[src/rtl/bcd_pkg.sv]
// Shared types and constants for the packed-BCD to binary converter.
// Used by bcd_digit_sub3 and bcd_to_binary_seq.
package bcd_pkg;

  typedef enum logic [1:0] {
    IDLE = 2'd0,
    CONV = 2'd1,
    DONE = 2'd2
  } state_e;

  localparam int BCD_DIGIT_W     = 4;
  localparam int BCD_MAX_DIGIT   = 9;
  localparam int BCD_CORR_THRESH = 8;
  localparam int BCD_CORR_VAL    = 3;

  // A 4-bit BCD digit above 9 cannot come from a legal decimal source.
  function automatic logic digit_invalid(input logic [BCD_DIGIT_W-1:0] d);
    return (d > BCD_DIGIT_W'(BCD_MAX_DIGIT));
  endfunction

endpackage

[src/rtl/bcd_digit_sub3.sv]
// One reverse double-dabble correction cell: digits of 8 or more lose 3
// after the right shift, with no borrow into the neighbouring digit.
module bcd_digit_sub3
  import bcd_pkg::*;
(
  input  logic [BCD_DIGIT_W-1:0] d,
  output logic [BCD_DIGIT_W-1:0] q
);

  // Conditional subtract-3 on a single shifted digit.
  always_comb begin
    if (d >= BCD_DIGIT_W'(BCD_CORR_THRESH)) begin
      q = d - BCD_DIGIT_W'(BCD_CORR_VAL);
    end else begin
      q = d;
    end
  end

endmodule

[src/rtl/bcd_to_binary_seq.sv]
// Sequential packed-BCD to binary converter (reverse double-dabble, one bit
// per cycle). Optional invalid-digit detection via BCD_INVALID_CHECK_EN.
module bcd_to_binary_seq
  import bcd_pkg::*;
#(
  parameter int DIGITS = 2,
  parameter int BIN_W  = 7
) (
  input  logic                          Clock,
  input  logic                          Resetn,
  input  logic                          start,
  input  logic [BCD_DIGIT_W*DIGITS-1:0] bcd_in,
  output logic                          busy,
  output logic                          done,
  output logic [BIN_W-1:0]              bin_out,
  output logic                          err
);

  localparam int BCD_W = BCD_DIGIT_W * DIGITS;
  localparam int CNT_W = $clog2(BIN_W + 1);
  localparam logic [CNT_W-1:0] CNT_LAST = CNT_W'(BIN_W - 1);

  if ((DIGITS < 1) || (DIGITS > 4)) begin : g_bad_digits
    $error("bcd_to_binary_seq: DIGITS must be in 1..4");
  end
  if ((2 ** BIN_W) <= ((10 ** DIGITS) - 1)) begin : g_bad_width
    $error("bcd_to_binary_seq: BIN_W too narrow for 10^DIGITS-1");
  end

  state_e               state_r;
  logic [BCD_W-1:0]     bcd_reg_r;
  logic [BIN_W-1:0]     bin_reg_r;
  logic [CNT_W-1:0]     cnt_r;
  logic                 busy_r;
  logic                 done_r;
  logic                 err_r;
  logic                 err_pend_r;
  logic [BIN_W-1:0]     bin_out_r;

  logic [BCD_W-1:0]     bcd_shift_s;
  logic [BCD_W-1:0]     bcd_next_s;
  logic [BIN_W-1:0]     bin_next_s;
  logic                 bad_digit_s;

  // The BCD LSB falls into the binary MSB; each digit is then corrected.
  assign bcd_shift_s = {1'b0, bcd_reg_r[BCD_W-1:1]};
  assign bin_next_s  = {bcd_reg_r[0], bin_reg_r[BIN_W-1:1]};

  for (genvar g = 0; g < DIGITS; g++) begin : g_digit
    bcd_digit_sub3 u_sub3 (
      .d (bcd_shift_s[g*BCD_DIGIT_W +: BCD_DIGIT_W]),
      .q (bcd_next_s [g*BCD_DIGIT_W +: BCD_DIGIT_W])
    );
  end

`ifdef BCD_INVALID_CHECK_EN
  // Flag any digit of the incoming word above 9.
  always_comb begin
    bad_digit_s = 1'b0;
    for (int i = 0; i < DIGITS; i++) begin
      bad_digit_s = bad_digit_s | digit_invalid(bcd_in[i*BCD_DIGIT_W +: BCD_DIGIT_W]);
    end
  end
`else
  assign bad_digit_s = 1'b0;
`endif

  // Control FSM with datapath registers; outputs lag state by one cycle so
  // busy covers the done cycle and a start during done is dropped.
  always_ff @(posedge Clock or negedge Resetn) begin
    if (!Resetn) begin
      state_r    <= IDLE;
      bcd_reg_r  <= '0;
      bin_reg_r  <= '0;
      cnt_r      <= '0;
      busy_r     <= 1'b0;
      done_r     <= 1'b0;
      err_r      <= 1'b0;
      err_pend_r <= 1'b0;
      bin_out_r  <= '0;
    end else begin
      case (state_r)
        IDLE: begin
          done_r <= 1'b0;
          if (start && !done_r) begin
            bcd_reg_r  <= bcd_in;
            bin_reg_r  <= '0;
            cnt_r      <= '0;
            err_r      <= 1'b0;
            err_pend_r <= bad_digit_s;
            busy_r     <= 1'b1;
            state_r    <= CONV;
          end else begin
            busy_r <= 1'b0;
          end
        end
        CONV: begin
          // An invalid word bypasses the shift steps entirely.
          if (err_pend_r) begin
            state_r <= DONE;
          end else begin
            bcd_reg_r <= bcd_next_s;
            bin_reg_r <= bin_next_s;
            cnt_r     <= cnt_r + CNT_W'(1);
            if (cnt_r == CNT_LAST) begin
              state_r <= DONE;
            end else begin
              state_r <= CONV;
            end
          end
        end
        DONE: begin
          done_r  <= 1'b1;
          state_r <= IDLE;
          if (err_pend_r) begin
            bin_out_r <= '0;
            err_r     <= 1'b1;
          end else begin
            bin_out_r <= bin_reg_r;
            err_r     <= 1'b0;
          end
        end
        default: begin
          state_r <= IDLE;
          busy_r  <= 1'b0;
          done_r  <= 1'b0;
        end
      endcase
    end
  end

  assign busy    = busy_r;
  assign done    = done_r;
  assign bin_out = bin_out_r;
  assign err     = err_r;

endmodule

[config.mk]
export PLATFORM = ihp-sg13g2
export DESIGN_NAME = bcd_to_binary_seq
export DESIGN_NICKNAME = d
export VERILOG_FILES = /design/src/rtl/bcd_pkg.sv /design/src/rtl/bcd_digit_sub3.sv /design/src/rtl/bcd_to_binary_seq.sv
export SDC_FILE = /design/constraint.sdc
export NUM_CORES = 1
export LEC_CHECK = 0
export BUFFER_PORTS_ARGS = -buffer_cell sg13g2_buf_2
export CELL_PAD_IN_SITES_DETAIL_PLACEMENT = 1
export CELL_PAD_IN_SITES_GLOBAL_PLACEMENT = 2
export CORE_MARGIN = 17
export CORE_UTILIZATION = 41
export CTS_CLUSTER_SIZE = 8
export DETAILED_ROUTE_END_ITERATION = 10
export PLACE_DENSITY_LB_ADDON = 0.2
export SKIP_LAST_GASP = 1
export SYNTH_ARGS = -nofsm -noshare
export SYNTH_HDL_FRONTEND = slang
export SYNTH_SLANG_ARGS = --single-unit
[constraint.sdc]
create_clock -name Clock -period 2.2 [get_ports Clock]
set_input_delay 0.44 -clock Clock [delete_from_list [all_inputs] [get_ports Clock]]
set_output_delay 0.44 -clock Clock [all_outputs]
set_load 0.01 [all_outputs]
[ihp-sg13g2_excerpts/config.mk]
# From ihp-sg13g2/config.mk (excerpt)
# The design's config.mk overrides what is set with ?=.
export DONT_USE_CELLS += \
sg13g2_lgcp_1 \
sg13g2_sighold \
sg13g2_slgcp_1 \
sg13g2_dfrbp_2
export IO_PLACER_V ?= Metal2
export IO_PLACER_H ?= Metal3
export CORE_MARGIN ?= 17.5
export PLACE_DENSITY ?= 0.65
export MIN_ROUTING_LAYER    ?= Metal2
export MAX_ROUTING_LAYER    ?= Metal5
[ihp-sg13g2_excerpts/tech.lef]
# From ihp-sg13g2/lef/sg13g2_tech.lef (excerpt)
LAYER Metal2
  TYPE ROUTING ;
  DIRECTION VERTICAL ;
  PITCH 0.48 ;
  WIDTH 0.20 ;
END Metal2
LAYER Metal3
  TYPE ROUTING ;
  DIRECTION HORIZONTAL ;
  PITCH 0.42 ;
  WIDTH 0.20 ;
END Metal3
LAYER Metal4
  TYPE ROUTING ;
  DIRECTION VERTICAL ;
  PITCH 0.48 ;
  WIDTH 0.20 ;
END Metal4
LAYER Metal5
  TYPE ROUTING ;
  DIRECTION HORIZONTAL ;
  PITCH 0.42 ;
  WIDTH 0.20 ;
END Metal5
# From ihp-sg13g2/lef/sg13g2_stdcell.lef (excerpt)
SITE CoreSite
  CLASS CORE ;
  SIZE 0.48 BY 3.78 ;
END CoreSite
[ihp-sg13g2_excerpts/setRC.tcl]
# From ihp-sg13g2/setRC.tcl (excerpt)
# Resistance in kohm and capacitance in pF, per um of wire. Final timing uses extracted values instead.
set_layer_rc -layer Metal2 -resistance 2.53519E-03 -capacitance 1.69121E-04
set_layer_rc -layer Metal3 -resistance 1.54329E-03 -capacitance 1.82832E-04
set_layer_rc -layer Metal4 -resistance 6.31424E-04 -capacitance 1.66454E-04
set_layer_rc -layer Metal5 -resistance 6.84051E-04 -capacitance 8.57431E-05
set_wire_rc -signal -resistance 2.07259E-03 -capacitance 1.73072E-04
set_wire_rc -clock -resistance 2.48603E-03 -capacitance 1.44812E-04
[ihp-sg13g2_excerpts/cells.lib]
/* Parts of the Liberty data used for synthesis and timing (excerpt, values as in the source).
   Cells: for some kinds of gate, the type with the most instances after synthesis of the first run.
   It also covers part of the worst setup path after layout of the first run. Delay tables are given
   for some arcs of that path, cut to the rows and columns near its slews and loads. Of an arc's
   conditions, only those that set its delay on the path are kept. Further tables are examples, with
   their first few index points only. Other cells, attributes and tables are omitted. */
/* ihp-sg13g2/lib/sg13g2_stdcell_typ_1p20V_25C.lib */
library (sg13g2_stdcell_typ_1p20V_25C) {
  delay_model : table_lookup;
  capacitive_load_unit (1,pf);
  leakage_power_unit : "1pW";
  time_unit : "1ns";
  voltage_unit : "1V";
  nom_temperature : 25;
  nom_voltage : 1.2;
  operating_conditions (sg13g2_stdcell_typ_1p20V_25C) {
    process : 1;
    temperature : 25;
    voltage : 1.2;
  }
  lu_table_template (TIMING_DELAY_7x7ds1) {
    variable_1 : input_net_transition;
    variable_2 : total_output_net_capacitance;
  }
  power_lut_template (passive_POWER_7x1ds1) {
    variable_1 : input_transition_time;
  }
  cell (sg13g2_a22oi_1) {
    area : 10.8486;
    pin (Y) {
      direction : "output";
      function : "!((A1*A2)+(B1*B2))";
      timing () {
        related_pin : "B1";
        timing_sense : negative_unate;
        timing_type : combinational;
        when : "(A1 * !A2)";
        cell_rise (TIMING_DELAY_7x7ds1) {
          index_1 ("0.0186, 0.0966, 0.174");
          index_2 ("0.001, 0.0234");
          values ( \
            "0.0570122, 0.189285", \
            "0.0875936, 0.225227", \
            "0.108453, 0.259634" \
          );
        }
      }
    }
    pin (A1) {
      direction : "input";
      capacitance : 0.00310361;
    }
    pin (A2) {
      direction : "input";
      capacitance : 0.00309569;
    }
    pin (B1) {
      direction : "input";
      capacitance : 0.00303787;
    }
    pin (B2) {
      direction : "input";
      capacitance : 0.00301539;
    }
  }
  cell (sg13g2_buf_1) {
    area : 7.2576;
    pin (X) {
      direction : "output";
      function : "A";
      timing () {
        related_pin : "A";
        timing_sense : positive_unate;
        timing_type : combinational;
        cell_rise (TIMING_DELAY_7x7ds1) {
          index_1 ("0.0186, 0.0966, 0.174");
          index_2 ("0.0234, 0.039");
          values ( \
            "0.115315, 0.158891", \
            "0.149228, 0.192875", \
            "0.170779, 0.214343" \
          );
        }
      }
    }
    pin (A) {
      direction : "input";
      capacitance : 0.00226339;
    }
  }
  cell (sg13g2_dfrbpq_1) {
    area : 48.9888;
    cell_leakage_power : 510.516;
    pin (Q) {
      direction : "output";
      function : "IQ";
      timing () {
        related_pin : "CLK";
        timing_sense : non_unate;
        timing_type : rising_edge;
        cell_rise (TIMING_DELAY_7x7ds1) {
          index_1 ("0.0186, 0.0966, 0.174");
          index_2 ("0.0234, 0.039, 0.0648");
          values ( \
            "0.221556, 0.264872, 0.336742", \
            "0.259702, 0.303134, 0.374646", \
            "0.28525, 0.328671, 0.400172" \
          );
        }
      }
    }
    pin (CLK) {
      direction : "input";
      capacitance : 0.00276968;
      internal_power () {
        rise_power (passive_POWER_7x1ds1) {
          index_1 ("0.0186, 0.0966, 0.174");
          values ( \
            "0.0110468, 0.0106605, 0.0106869" \
          );
        }
      }
    }
    pin (D) {
      direction : "input";
      capacitance : 0.00141962;
    }
    pin (RESET_B) {
      direction : "input";
      capacitance : 0.00508666;
    }
    ff (IQ,IQN) {
      clear : "RESET_B'";
      clocked_on : "CLK";
      next_state : "D";
    }
  }
  cell (sg13g2_inv_1) {
    area : 5.4432;
    cell_leakage_power : 63.0032;
    pin (Y) {
      direction : "output";
      function : "!(A)";
    }
    pin (A) {
      direction : "input";
      capacitance : 0.00286745;
    }
  }
  cell (sg13g2_nand2_1) {
    area : 7.2576;
    cell_leakage_power : 81.2456;
    pin (Y) {
      direction : "output";
      function : "!(A*B)";
      timing () {
        related_pin : "B";
        timing_sense : negative_unate;
        timing_type : combinational;
        cell_fall (TIMING_DELAY_7x7ds1) {
          index_1 ("0.0966, 0.174");
          index_2 ("0.001, 0.0234");
          values ( \
            "0.0596944, 0.16506", \
            "0.0739712, 0.196359" \
          );
        }
      }
    }
    pin (A) {
      direction : "input";
      capacitance : 0.00288593;
    }
    pin (B) {
      direction : "input";
      capacitance : 0.00297812;
    }
  }
  cell (sg13g2_nand2b_2) {
    area : 14.5152;
    pin (Y) {
      direction : "output";
      function : "!(!A_N*B)";
      timing () {
        related_pin : "A_N";
        timing_sense : positive_unate;
        timing_type : combinational;
        cell_rise (TIMING_DELAY_7x7ds1) {
          index_1 ("0.0966, 0.174, 0.3294");
          index_2 ("0.001, 0.0468");
          values ( \
            "0.107314, 0.176272", \
            "0.133942, 0.204032", \
            "0.172589, 0.24539" \
          );
        }
      }
    }
    pin (A_N) {
      direction : "input";
      capacitance : 0.00219968;
    }
    pin (B) {
      direction : "input";
      capacitance : 0.00561566;
    }
  }
  cell (sg13g2_o21ai_1) {
    area : 9.072;
    cell_leakage_power : 126.64;
    pin (Y) {
      direction : "output";
      function : "!((A1+A2)*B1)";
    }
    pin (A1) {
      direction : "input";
      capacitance : 0.00337155;
    }
    pin (A2) {
      direction : "input";
      capacitance : 0.0033406;
    }
    pin (B1) {
      direction : "input";
      capacitance : 0.00320963;
    }
  }
}
# Use of the excerpt's cells after synthesis of the first run
synth_cells_by_type:
  columns: ["lib_cell", "n", "total_area_um2"]
  rows:
  - ["dfrbpq_1", 29, 1420.7]
  - ["o21ai_1", 21, 190.5]
  - ["nand2_1", 18, 130.6]
  - ["inv_1", 14, 76.2]
  - ["a22oi_1", 8, 86.8]
  - ["nand2b_2", 1, 14.5]
  - ["buf_1", 1, 7.3]
  - ["other types (18)", 47, 557.0]
  - ["all cells", 139, 2483.6]

# Slew, load and delay along the final worst setup path of the first run
# Extracted parasitics: loads include the wires, and delays are computed at the effective capacitance, not at the whole load.
layout_launch:
  kind: "register -> register"
  launch_clk_at_ns: 0.2201
layout_path_arcs:
  columns: ["lib_cell", "arc", "edges", "input_wire_delay_ns", "input_transition_ns", "load_pF", "cell_delay_ns", "out_arrival_ns"]
  rows:
  - ["dfrbpq_1", "CLK->Q", "rise->rise", 0.0000, 0.0378, 0.0248, 0.2345, 0.4546]
  - ["buf_1", "A->X", "rise->rise", 0.0004, 0.1065, 0.0324, 0.1767, 0.6317]
  - ["nand2b_2", "A_N->Y", "rise->rise", 0.0007, 0.1378, 0.0289, 0.1638, 0.7962]
  - ["buf_1", "A->X", "rise->rise", 0.0003, 0.0754, 0.0364, 0.1758, 0.9723]
  - ["buf_1", "A->X", "rise->rise", 0.0008, 0.1536, 0.0352, 0.1978, 1.1708]
  - ["nand2_1", "B->Y", "rise->fall", 0.0002, 0.1493, 0.0058, 0.0943, 1.2653]
  - ["a22oi_1", "B1->Y", "fall->rise", 0.0001, 0.0575, 0.0034, 0.0865, 1.3519]
layout_capture:
  t_arrival_ns: 1.3519
  required_ns: 2.2929
  path_slack_ns: 0.9410

==> results of run 1 <==
metal layers:
layer	vias to the layer above	wire length [µm]	track usage
Metal5	-	0	0
Metal4	0	3	0
Metal3	2	1877	0.08471
Metal2	482	2279	0.1329
Metal1	550	-	-
worst paths after layout:
kind | endpoint | slack, ps | cells past startpoint
min in group asynchronous | bcd_reg_r[1]$_DFFE_PN0P_ | 470 | 1
hold / removal | bcd_reg_r[7]$_DFFE_PN0P_ | 290 | 2
max in group asynchronous | bin_reg_r[2]$_DFFE_PN0P_ | 1250 | 3
setup / recovery | bcd_reg_r[6]$_DFFE_PN0P_ | 940 | 6
setup reg to reg | bcd_reg_r[6]$_DFFE_PN0P_ | 940 | 6
hold reg to reg | bcd_reg_r[7]$_DFFE_PN0P_ | 290 | 2
placed cells by master (no fill, tap or decap), drive strengths merged:
| master | Yosys | final |
|---|---|---|
| buf | 9 | 39 |
| dfrbpq | 29 | 29 |
| o21ai | 21 | 21 |
| nand2 | 19 | 19 |
| inv | 14 | 17 |
| nand3 | 10 | 10 |
| a21oi | 8 | 8 |
| a22oi | 8 | 8 |
| nor2 | 4 | 4 |
| nor2b | 4 | 4 |
| nand2b | 3 | 3 |
| xnor2 | 2 | 2 |
| xor2 | 2 | 2 |
| nor3 | 2 | 2 |
| mux2 | 2 | 2 |
| and2 | 1 | 1 |
| tielo | 1 | 1 |
area by class of cell:
class,instances,area [µm²]
multi-input combinational,86,814.7
clock inverter,3,16.33
timing repair buffer,30,254.0
sequential,29,1421
fill,422,3123
clock buffer,9,130.6
inverter,14,76.20
tie,1,7.258
state kept, by name (all words and copies together) (netlist names):
| register | flops |
|---|---|
| state_r | 2 |
| done | 1 |
| bcd_reg_r | 8 |
| cnt_r | 3 |
| bin_reg_r | 7 |
| busy | 1 |
| bin_out | 7 |
kinds of logic (layout without fill, tap and decap cells):
| group | Yosys count | in the layout | share of synthesized area |
|---|---|---|---|
| and+or+nand+nor | 43 | 43 | 0.1483 |
| AOI/OAI and AO/OA | 37 | 37 | 0.1409 |
| DFF | 29 | 29 | 0.5720 |
| buffers and inverters | 23 | 56 | 0.09716 |
| xor gates and xnor gates | 4 | 4 | 0.02338 |
| muxes | 2 | 2 | 0.01534 |
| other | 1 | 1 | 0.002922 |
worst register-to-register path, stage by stage (launching register included):
cell	delay [ps]
dfrbpq_1	230
buf_1	180
nand2b_2	160
buf_1	180
buf_1	200
nand2_1	90
a22oi_1	90
where the power goes:
part           switching (mW)  internal, mW
clock                   0.131         0.153
combinational           0.268         0.209
sequential             0.0960          1.03
total                   0.495          1.39
cell usage after synthesis:
library cell / instances
buf_8: 3
mux2_2: 1
inv_1: 14
xor2_1: 2
nand2b_1: 2
buf_1: 1
nand2_1: 18
buf_2: 3
nor2_1: 4
buf_4: 1
mux2_1: 1
nand2_2: 1
nand2b_2: 1
dfrbpq_1: 29
tielo: 1
a22oi_1: 8
nor2b_1: 1
a21oi_1: 8
nor3_1: 2
xnor2_1: 2
buf_16: 1
o21ai_1: 21
and2_1: 1
nand3_1: 10
nor2b_2: 3
==> run metrics, run 1 <==
Die Area around 13000 µm²; CTS HTree Levels 3; Post-DP HPWL 3183 µm; max-cap violation count 0; outcome completed; via/cell ratio 6.012; Worst Max-Slew Pin Slew around 230 ps; pre-CTS setup slack 845.1 ps; RSZ-0062 raised after global routing no; gr ovfl total 0; Initial Utilization 0.4252; DRC errors left 0; maximum vdd drop 0.004989 V; number of port buffers 19; mapped cell area 2484 µm²; Required @ worst endpoint about 2300 ps; Yosys top cell by area dfrbpq_1; max-fanout violation count 0; row count 20; share of cells above drive strength 1 0.2035; clock-pin slew on the worst setup and hold paths about 40 ps; Syn Nets 150; Tot Pwr 1.889 mW; worst flop-to-flop path startpoint state_r[1]$_DFFE_PN0P_; minimum clock period 1259 ps; Critical Path Source state_r[1]$_DFFE_PN0P_; worst skew pair latency 220 ps; CP Class register to register; DR WL/cell 24.18 µm; setup ws final about 940 ps; post-synth top area share 0.5720; Fmax 794.3 MHz; Final period util 0.5723; Die Ht 111.8 µm; deepest clock path buffer count 2; Initial DRC Count 52; CTS Hold Buffers Added 0; hold path start bcd_reg_r[7]$_DFFE_PN0P_; CP peak stage delay approximately 230 ps; post_cts resized 0; final cell count without fillers 172; Post-Route WL slightly above 4000 µm; All-Layer GR Usage 0.05292; vias in the first global route ~1200; power per cell area 694.5 nW/µm²; DIE WIDTH about 110 µm; Boundary Pins 21; Clock Skew 3.657 ps; Leak Pwr about 190 nW; Final Hold Viols 0; count of cell types in the netlist 25; drt pass-1 iters 2; CTS sink count 29; top cells by area, synth dfrbpq_1 57%, o21ai_1 7.7%, nand2_1 5.3%, nand3_1 3.7%, a22oi_1 3.5%; Hold Path Class register to register; largest net degree at the start of global routing 9; Pins Over Slew Limit 0; CP endpoint kind register; startpoint types register; tap cells 0; Syn Area/Cell 17.87 µm²; Worst EP arrival 1350 ps; Nets 182; CP Buf/Inv Count 3; Synth Warn # 1; CTS root buf buf_4; CP cell instances buf_1, nand2b_2, buf_1, buf_1, nand2_1, a22oi_1; endpoints failing setup 0; Post-Route Utilization 0.4655; ANT cells 0; sequential fraction of the synthesis area 0.5720; via count 1034; number of antenna violations at the first check in global routing 0; Top cell by count, worst path buf_1; post-route cell area between 2000 and 3000 µm²; WHS 288.7 ps; post-synthesis instance total 139; final setup TNS 0 ps; Worst slew margin 0.9072; TritonCTS clock tree built; Final Wtd Congestion ~0.47; global-route wire length before repair 7092 µm; Antenna Nets Post-Route 0; slowest cell on the critical path dfrbpq_1; TritonCTS Buffers 9; placed cell areas 2573 µm²; Seq cells post-synth 29; Core Footprint 5842 µm²; post-CTS setup buffer count 0; CP max FO 8; placed insts 160; area grow syn2layout 9.496%; CP top delay family buffers and inverters
No activity file was read; power rests on OpenSTA's default activity.
==> run 2, diff against run 1 <==
- ABC_AREA: not set -> 1
- CORE_UTILIZATION: 41 -> 33
- clock period: 2.2 -> 1.1 ns (I/O delays scaled with it)
==> run 2 against run 1 <==
Effect of this change: combinational power increased by 100%; count of clock-buffer cells in the layout did not move; routed wire length decreased by 1.1%; clock skew increased by 0.67 ps; critical endpoint is now bcd_reg_r[5]$_DFFE_PN0P_; fmax rose by 35%; total power grew 100%; highest routed layer is now Metal3; critical path type unchanged.
==> run metrics, run 2 <==
endpoints failing setup 0 (unchanged); CP peak stage delay 210 ps (-20 ps); CTS HTree Levels 3 (unchanged); DRC errors left 0 (unchanged); clock-pin slew on the worst setup and hold paths 40 ps (about the same); Nets 193 (+6.0%); CP top delay family simple AND/OR/NAND/NOR gates; Antenna Nets Post-Route 0 (unchanged); Top cell by count, worst path inv_2; CTS sink count 29 (unchanged); Worst slew margin 0.9044 (-0.002831); drt pass-1 iters 3 (+1); RSZ-0062 raised after global routing no; sequential fraction of the synthesis area 0.5968 (+0.02478); largest reg by FF count bcd_reg_r; DR WL/cell 22.48 µm (-7.0%); setup ws final 169.8 ps (-771.2 ps); max reg flops 8 (unchanged); Syn Area/Cell 16.42 µm² (-8.1%); via count 1019 (-1.5%); Final Wtd Congestion 0.4762 (+2.4%); row count 21 (+5.0%); fillcell total 482 (+14%); maximum vdd drop 0.006205 V (+24%); number of antenna violations at the first check in global routing 0 (unchanged); tap cells 0 (unchanged); Initial DRC Count 29 (-44%); area grow syn2layout 13.95%; pre-CTS setup slack 160.5 ps (-684.6 ps); Fmax 1075 MHz (+35%); share of cells above drive strength 1 0.2022 (-0.001303); CTS root buf buf_4; Core Footprint 6706 µm² (+15%); via/cell ratio 5.568 (-7.4%); Synth Flop Type dfrbpq_1; Seq cells post-synth 29 (unchanged); top cells by area, synth dfrbpq_1 60%, nand2_1 6.4%, o21ai_1 5.7%, nor2_1 5.5%, a21oi_1 4.2%; TritonCTS Buffers 9 (unchanged); power per cell area 1393 nW/µm² (+100%); Post-Route WL 4114 µm (-1.1%); Synth Warn # 1 (unchanged); max-fanout violation count 0 (unchanged); deepest clock path buffer count 2 (unchanged); Yosys top cell by area dfrbpq_1; Hold Path Class input pin to register; gr ovfl total 0 (unchanged); DIE WIDTH 118.9 µm (+6.3%); global-route wire length before repair 7178 µm (+1.2%); outcome completed; post_cts resized 0 (unchanged); Die Ht 118.9 µm (+6.3%); Post-DP HPWL 3142 µm (-1.3%); Clock Skew 4.323 ps (+0.6662 ps); Worst Max-Slew Pin Slew 239.8 ps (+7.100 ps); Leak Pwr 245.1 nW (+30%); vias in the first global route 1191 (+3.1%); CTS Hold Buffers Added 0 (unchanged); Worst EP arrival 1010 ps (-340 ps); Final period util 0.8457 (+0.2734); CP max FO 7 (-1); minimum clock period 930.2 ps (-328.8 ps); commonest non-fill, non-tap cell in the layout dfrbpq_1; CP Buf/Inv Count 3 (unchanged); slowest cell on the critical path dfrbpq_1; Pins Over Slew Limit 0 (unchanged); startpoint types register; CP Class register to register; Initial Utilization 0.3550 (-0.07018); register area 1421 µm² (unchanged); max-cap violation count 0 (unchanged); Post-Route Utilization 0.4045 (-0.06104); largest net degree at the start of global routing 9 (unchanged); final setup TNS 0 ps (unchanged); Post-synth top cells 29 x dfrbpq_1, 21 x nand2_1, 18 x nor2_1; CP endpoint kind register; mapped cell area 2380 µm² (-4.2%); Syn Nets 156 (+4.0%); TritonCTS clock tree built; CP cell instances inv_2, nor2_2, inv_2, nand2_2, buf_1, nor2_1, nor3_1; Die Area 14150 µm² (+13%); number of port buffers 19 (unchanged); Boundary Pins 21 (unchanged); area of the multi-input gates 753.0 µm² (-7.6%); most frequent cells in the layout 29 x dfrbpq_1, 22 x buf_2, 21 x nand2_1; count of cell types in the netlist 20 (-20%); Required @ worst endpoint 1180 ps (-1110 ps); worst skew pair latency 210 ps (about the same); All-Layer GR Usage 0.04666 (-0.006260); most common cell in the netlist dfrbpq_1; post-CTS setup buffer count 0 (unchanged); post-synthesis instance total 145 (+4.3%); Final Hold Viols 0 (unchanged); post-synth top area share 0.5968 (+0.02478); ANT cells 0 (unchanged)
## run 2: cell count changes in the layout (fill, tap and decap cells not counted), moves of 3 or more
cell | previous run | this run
a21oi_1 | 8 | 11
a22oi_1 | 8 | 0
nand2_1 | 18 | 21
nand2b_1 | 2 | 5
nor2_1 | 4 | 18
nor2b_2 | 3 | 0
nor3_1 | 2 | 6
o21ai_1 | 21 | 15
## run 2: cell families after synthesis
kind of cell | count (synthesis) | synth area share
AND/OR/NAND/NOR | 64 | 0.2172
flip-flops | 29 | 0.5968
AO/OA/AOI/OAI | 26 | 0.09909
buffers and inverters | 25 | 0.08384
other | 1 | 0.003049
## run 2: area by class of cell
type | instances | share of cell area
inverters | 19 | 0.04147
clock buffers | 9 | 0.04816
flip-flops and latches | 29 | 0.5237
tie cells | 1 | 0.002676
repair buffers | 32 | 0.1003
clock inverters | 3 | 0.006020
multi-input cells | 90 | 0.2776
## run 2: path summary, 6_finish.rpt
| check | startpoint | slack (ps) | endpoint | cells past startpoint |
|---|---|---|---|---|
| worst max-delay path | state_r[0]$_DFFE_PN0P_ | 170 | bcd_reg_r[5]$_DFFE_PN0P_ | 7 |
| worst min-delay path | bcd_in[7] | 180 | bcd_reg_r[7]$_DFFE_PN0P_ | 3 |
| worst max register to register | state_r[0]$_DFFE_PN0P_ | 170 | bcd_reg_r[5]$_DFFE_PN0P_ | 7 |
| worst min register to register | bin_reg_r[5]$_DFFE_PN0P_ | 280 | bin_reg_r[4]$_DFFE_PN0P_ | 2 |
| max in group asynchronous | Resetn | 540 | bin_out[0]$_DFFE_PN0P_ | 2 |
| min in group asynchronous | Resetn | 240 | bin_out[6]$_DFFE_PN0P_ | 1 |
## run 2: routing by layer
metal,vias up,GRT usage,routed length [µm]
Metal2,462,0.1158,2187
Metal5,-,0,0
Metal4,0,0,0
Metal3,0,0.07551,1927
Metal1,557,-,-
## run 2: through the flow
stage	instances	hold slack, ps	cell area (µm²)	power [mW]
final	183	182.6	2713	3.778
after global routing	183	178.8	2713	4.062
after CTS	183	174.5	2713	3.828
after detailed placement	171	281.3	2566	3.253
after global placement	171	275.9	2566	3.230
after floorplan	145	266.7	2380	2.948
## run 2: report_power, final
group          switching (mW)  internal [mW]  total [mW]
logic                   0.574          0.395       0.969
registers               0.172           2.08        2.25
clock network           0.255          0.306       0.561
## run 2: worst register-to-register path: stages (launching register included)
cell,delay (ps)
dfrbpq_1,210
inv_2,50
nor2_2,140
inv_2,60
nand2_2,80
buf_1,120
nor2_1,50
nor3_1,80
==> run 3, diff against run 2 <==
- clock period: 1.1 -> 0.8 ns (I/O delays scaled with it)
==> run 3 against run 2 <==
Effect of this change: worst hold slack worse by 56 ps; largest cell class unchanged; highest routed layer is now Metal4; fmax increased by 12%; the run now ends with negative setup slack unresolved; largest power group unchanged; combinational power increased by 69%; first-iteration DRC count increased by 28%; critical endpoint is now bcd_reg_r[4]$_DFFE_PN0P_; critical path depth unchanged.
==> run metrics, run 3 (synthesized netlist as in run 2, its figures left out) <==
Metal4 Usage GRT 0 (unchanged); Clk pwr share 0.142 (-0.007); Worst slew margin 0.9163 (+0.01194); minimum clock period 827.7 ps (-102.6 ps); Pins Over Slew Limit 0 (unchanged); number of antenna violations at the first check in global routing 0 (unchanged); Nets 202 (+4.7%); Final Hold Viols 0 (unchanged); Post-DP HPWL 3310 µm (+5.4%); ANT cells 0 (unchanged); Comb pwr share 0.297 (+0.040); max-fanout violation count 0 (unchanged); Required @ worst endpoint 910 ps (-270 ps); endpoints failing setup 11 (+11); outcome complete, but fails checks; max-cap violation count 0 (unchanged); maximum vdd drop 0.01531 V (+150%); Metal3 Track Usage GR 0.07653 (+0.001020); number of port buffers 19 (unchanged); TritonCTS Buffers 9 (unchanged); Clock Skew 5.947 ps (+1.624 ps); Hold Path Class input pin to register; Boundary Pins 21 (unchanged); Internal 4.044 mW (+46%); Post-Route Utilization 0.4361 (+0.03166); Antenna Nets Post-Route 0 (unchanged); placed cell areas 2640 µm² (+2.9%); Initial Utilization 0.3550 (unchanged); DRC errors left 0 (unchanged); setup ws final -27.70 ps (-197.4 ps); CP peak stage delay 200 ps (about the same); CP Class register to register; Sw Share 0.2693 (+0.004474); CP top delay family simple AND/OR/NAND/NOR gates; failing checks negative setup slack; max reg flops 8 (unchanged); GR Layer Usage Metal2 0.1258 (+0.01004); P_sw 1.490 mW (+49%); TritonCTS clock tree built; most frequent cells in the layout 28 x dfrbpq_1, 25 x buf_2, 21 x nand2_1; CP Buf/Inv Count 3 (unchanged); DIE WIDTH 118.9 µm (unchanged); largest reg by FF count bcd_reg_r; startpoint types register; CTS sink count 29 (unchanged); Post-Route WL 4377 µm (+6.4%); Final period util 1.035 (+0.1889); largest net degree at the start of global routing 9 (unchanged); clock-pin slew on the worst setup and hold paths 40 ps (about the same); Fmax 1208 MHz (+12%); Worst EP arrival 930 ps (-80 ps); Die Area 14150 µm² (unchanged); Leak Pwr 232.1 nW (-5.3%); via count 1062 (+4.2%); tap cells 0 (unchanged); DR WL/cell 22.80 µm (+1.4%); vias in the first global route 1186 (-0.42%); power per cell area 1892 nW/µm² (+36%); commonest non-fill, non-tap cell in the layout dfrbpq_1; CP cell instances inv_4, nand3_1, buf_4, nand2_2, buf_8, nor2_1, nor3_2; Worst Max-Slew Pin Slew 209.9 ps (-29.94 ps); CTS Hold Buffers Added 0 (unchanged); CP endpoint kind register; CTS root buf buf_4; Final Wtd Congestion 0.4738 (-0.50%); slowest cell on the critical path dfrbpq_2; CTS HTree Levels 3 (unchanged); post-route cell area 2925 µm² (+7.8%); share of cells above drive strength 1 0.3073 (+0.1051); Die Ht 118.9 µm (unchanged); register share of total power 0.561 (-0.034); RSZ-0062 raised after global routing yes; global-route wire length before repair 7315 µm (+1.9%); most used routing layer Metal2; worst skew pair latency 220 ps (about the same); Core Footprint 6706 µm² (unchanged); gr ovfl total 0 (unchanged); row count 21 (unchanged); via/cell ratio 5.531 (-0.67%); CP max FO 4 (-3); area grow syn2layout 22.87%; deepest clock path buffer count 2 (unchanged); All-Layer GR Usage 0.04913 (+0.002471); drt pass-1 iters 4 (+1); Initial DRC Count 37 (+28%)
[run 3: layer usage]
layer / routed length [µm] / share of wire
Metal2: 2360 / 0.54
Metal4: 29 / 0.0066
Metal3: 1987 / 0.45
Metal5: 0 / 0
[run 3: worst paths after layout]
kind,start,end,slack [ps],depth (start not counted)
max,state_r[1]$_DFFE_PN0P_,bcd_reg_r[4]$_DFFE_PN0P_,-30,7
min,bcd_in[7],bcd_reg_r[7]$_DFFE_PN0P_,130,3
max reg2reg,state_r[1]$_DFFE_PN0P_,bcd_reg_r[4]$_DFFE_PN0P_,-30,7
min reg2reg,bin_reg_r[1]$_DFFE_PN0P_,bin_reg_r[0]$_DFFE_PN0P_,290,2
max in group asynchronous,Resetn,bin_out[1]$_DFFE_PN0P_,400,2
min in group asynchronous,Resetn,bin_reg_r[3]$_DFFE_PN0P_,190,1
[run 3: timing repair]
item                       CTS  global route
setup endpoints to repair   16            28
setup buffers                0             1
pin swaps                    1             3
gates resized for setup      5            19
[run 3: layout make-up]
cell class                 instances  area (µm²)
tie                                1       7.258
fill                             488        3781
clock buffer                       9       130.6
multi-input combinational         90       800.2
sequential                        29        1422
clock inverter                     3       16.33
timing repair buffer              41       435.5
inverter                          19       112.5
[run 3: worst min-delay path, delay by kind of cell]
family / cells / cell delay [ps]
buffers and inverters: 1 / 60
AO/OA/AOI/OAI: 1 / 50
AND/OR/NAND/NOR: 1 / 40
[run 3: power by group through the flow]
stage                     Combinational, mW  Sequential (mW)  Clock, mW
final                                  1.64             3.10      0.788
after global routing                   1.89             3.16      0.878
after CTS                              1.52             3.10      0.807
after detailed placement               1.46             3.11          0
after global placement                 1.41             3.11          0
after floorplan                       0.951             3.10          0
[run 3: per-stage QoR]
step / worst slack, ps / setup TNS [ps] / total power [mW] / hold slack (ps) / instances
2_1_floorplan: 18.80 / 0 / 4.054 / 257.0 / 145
3_3_place_gp: -31.57 / -51.22 / 4.514 / 275.8 / 179
3_5_place_dp: -38.91 / -268.6 / 4.568 / 281.8 / 179
4_1_cts: -23.62 / -134.0 / 5.427 / 118.5 / 191
5_1_grt: -84.01 / -1061 / 5.924 / 114.9 / 192
6_report: -27.70 / -119.7 / 5.534 / 126.1 / 192
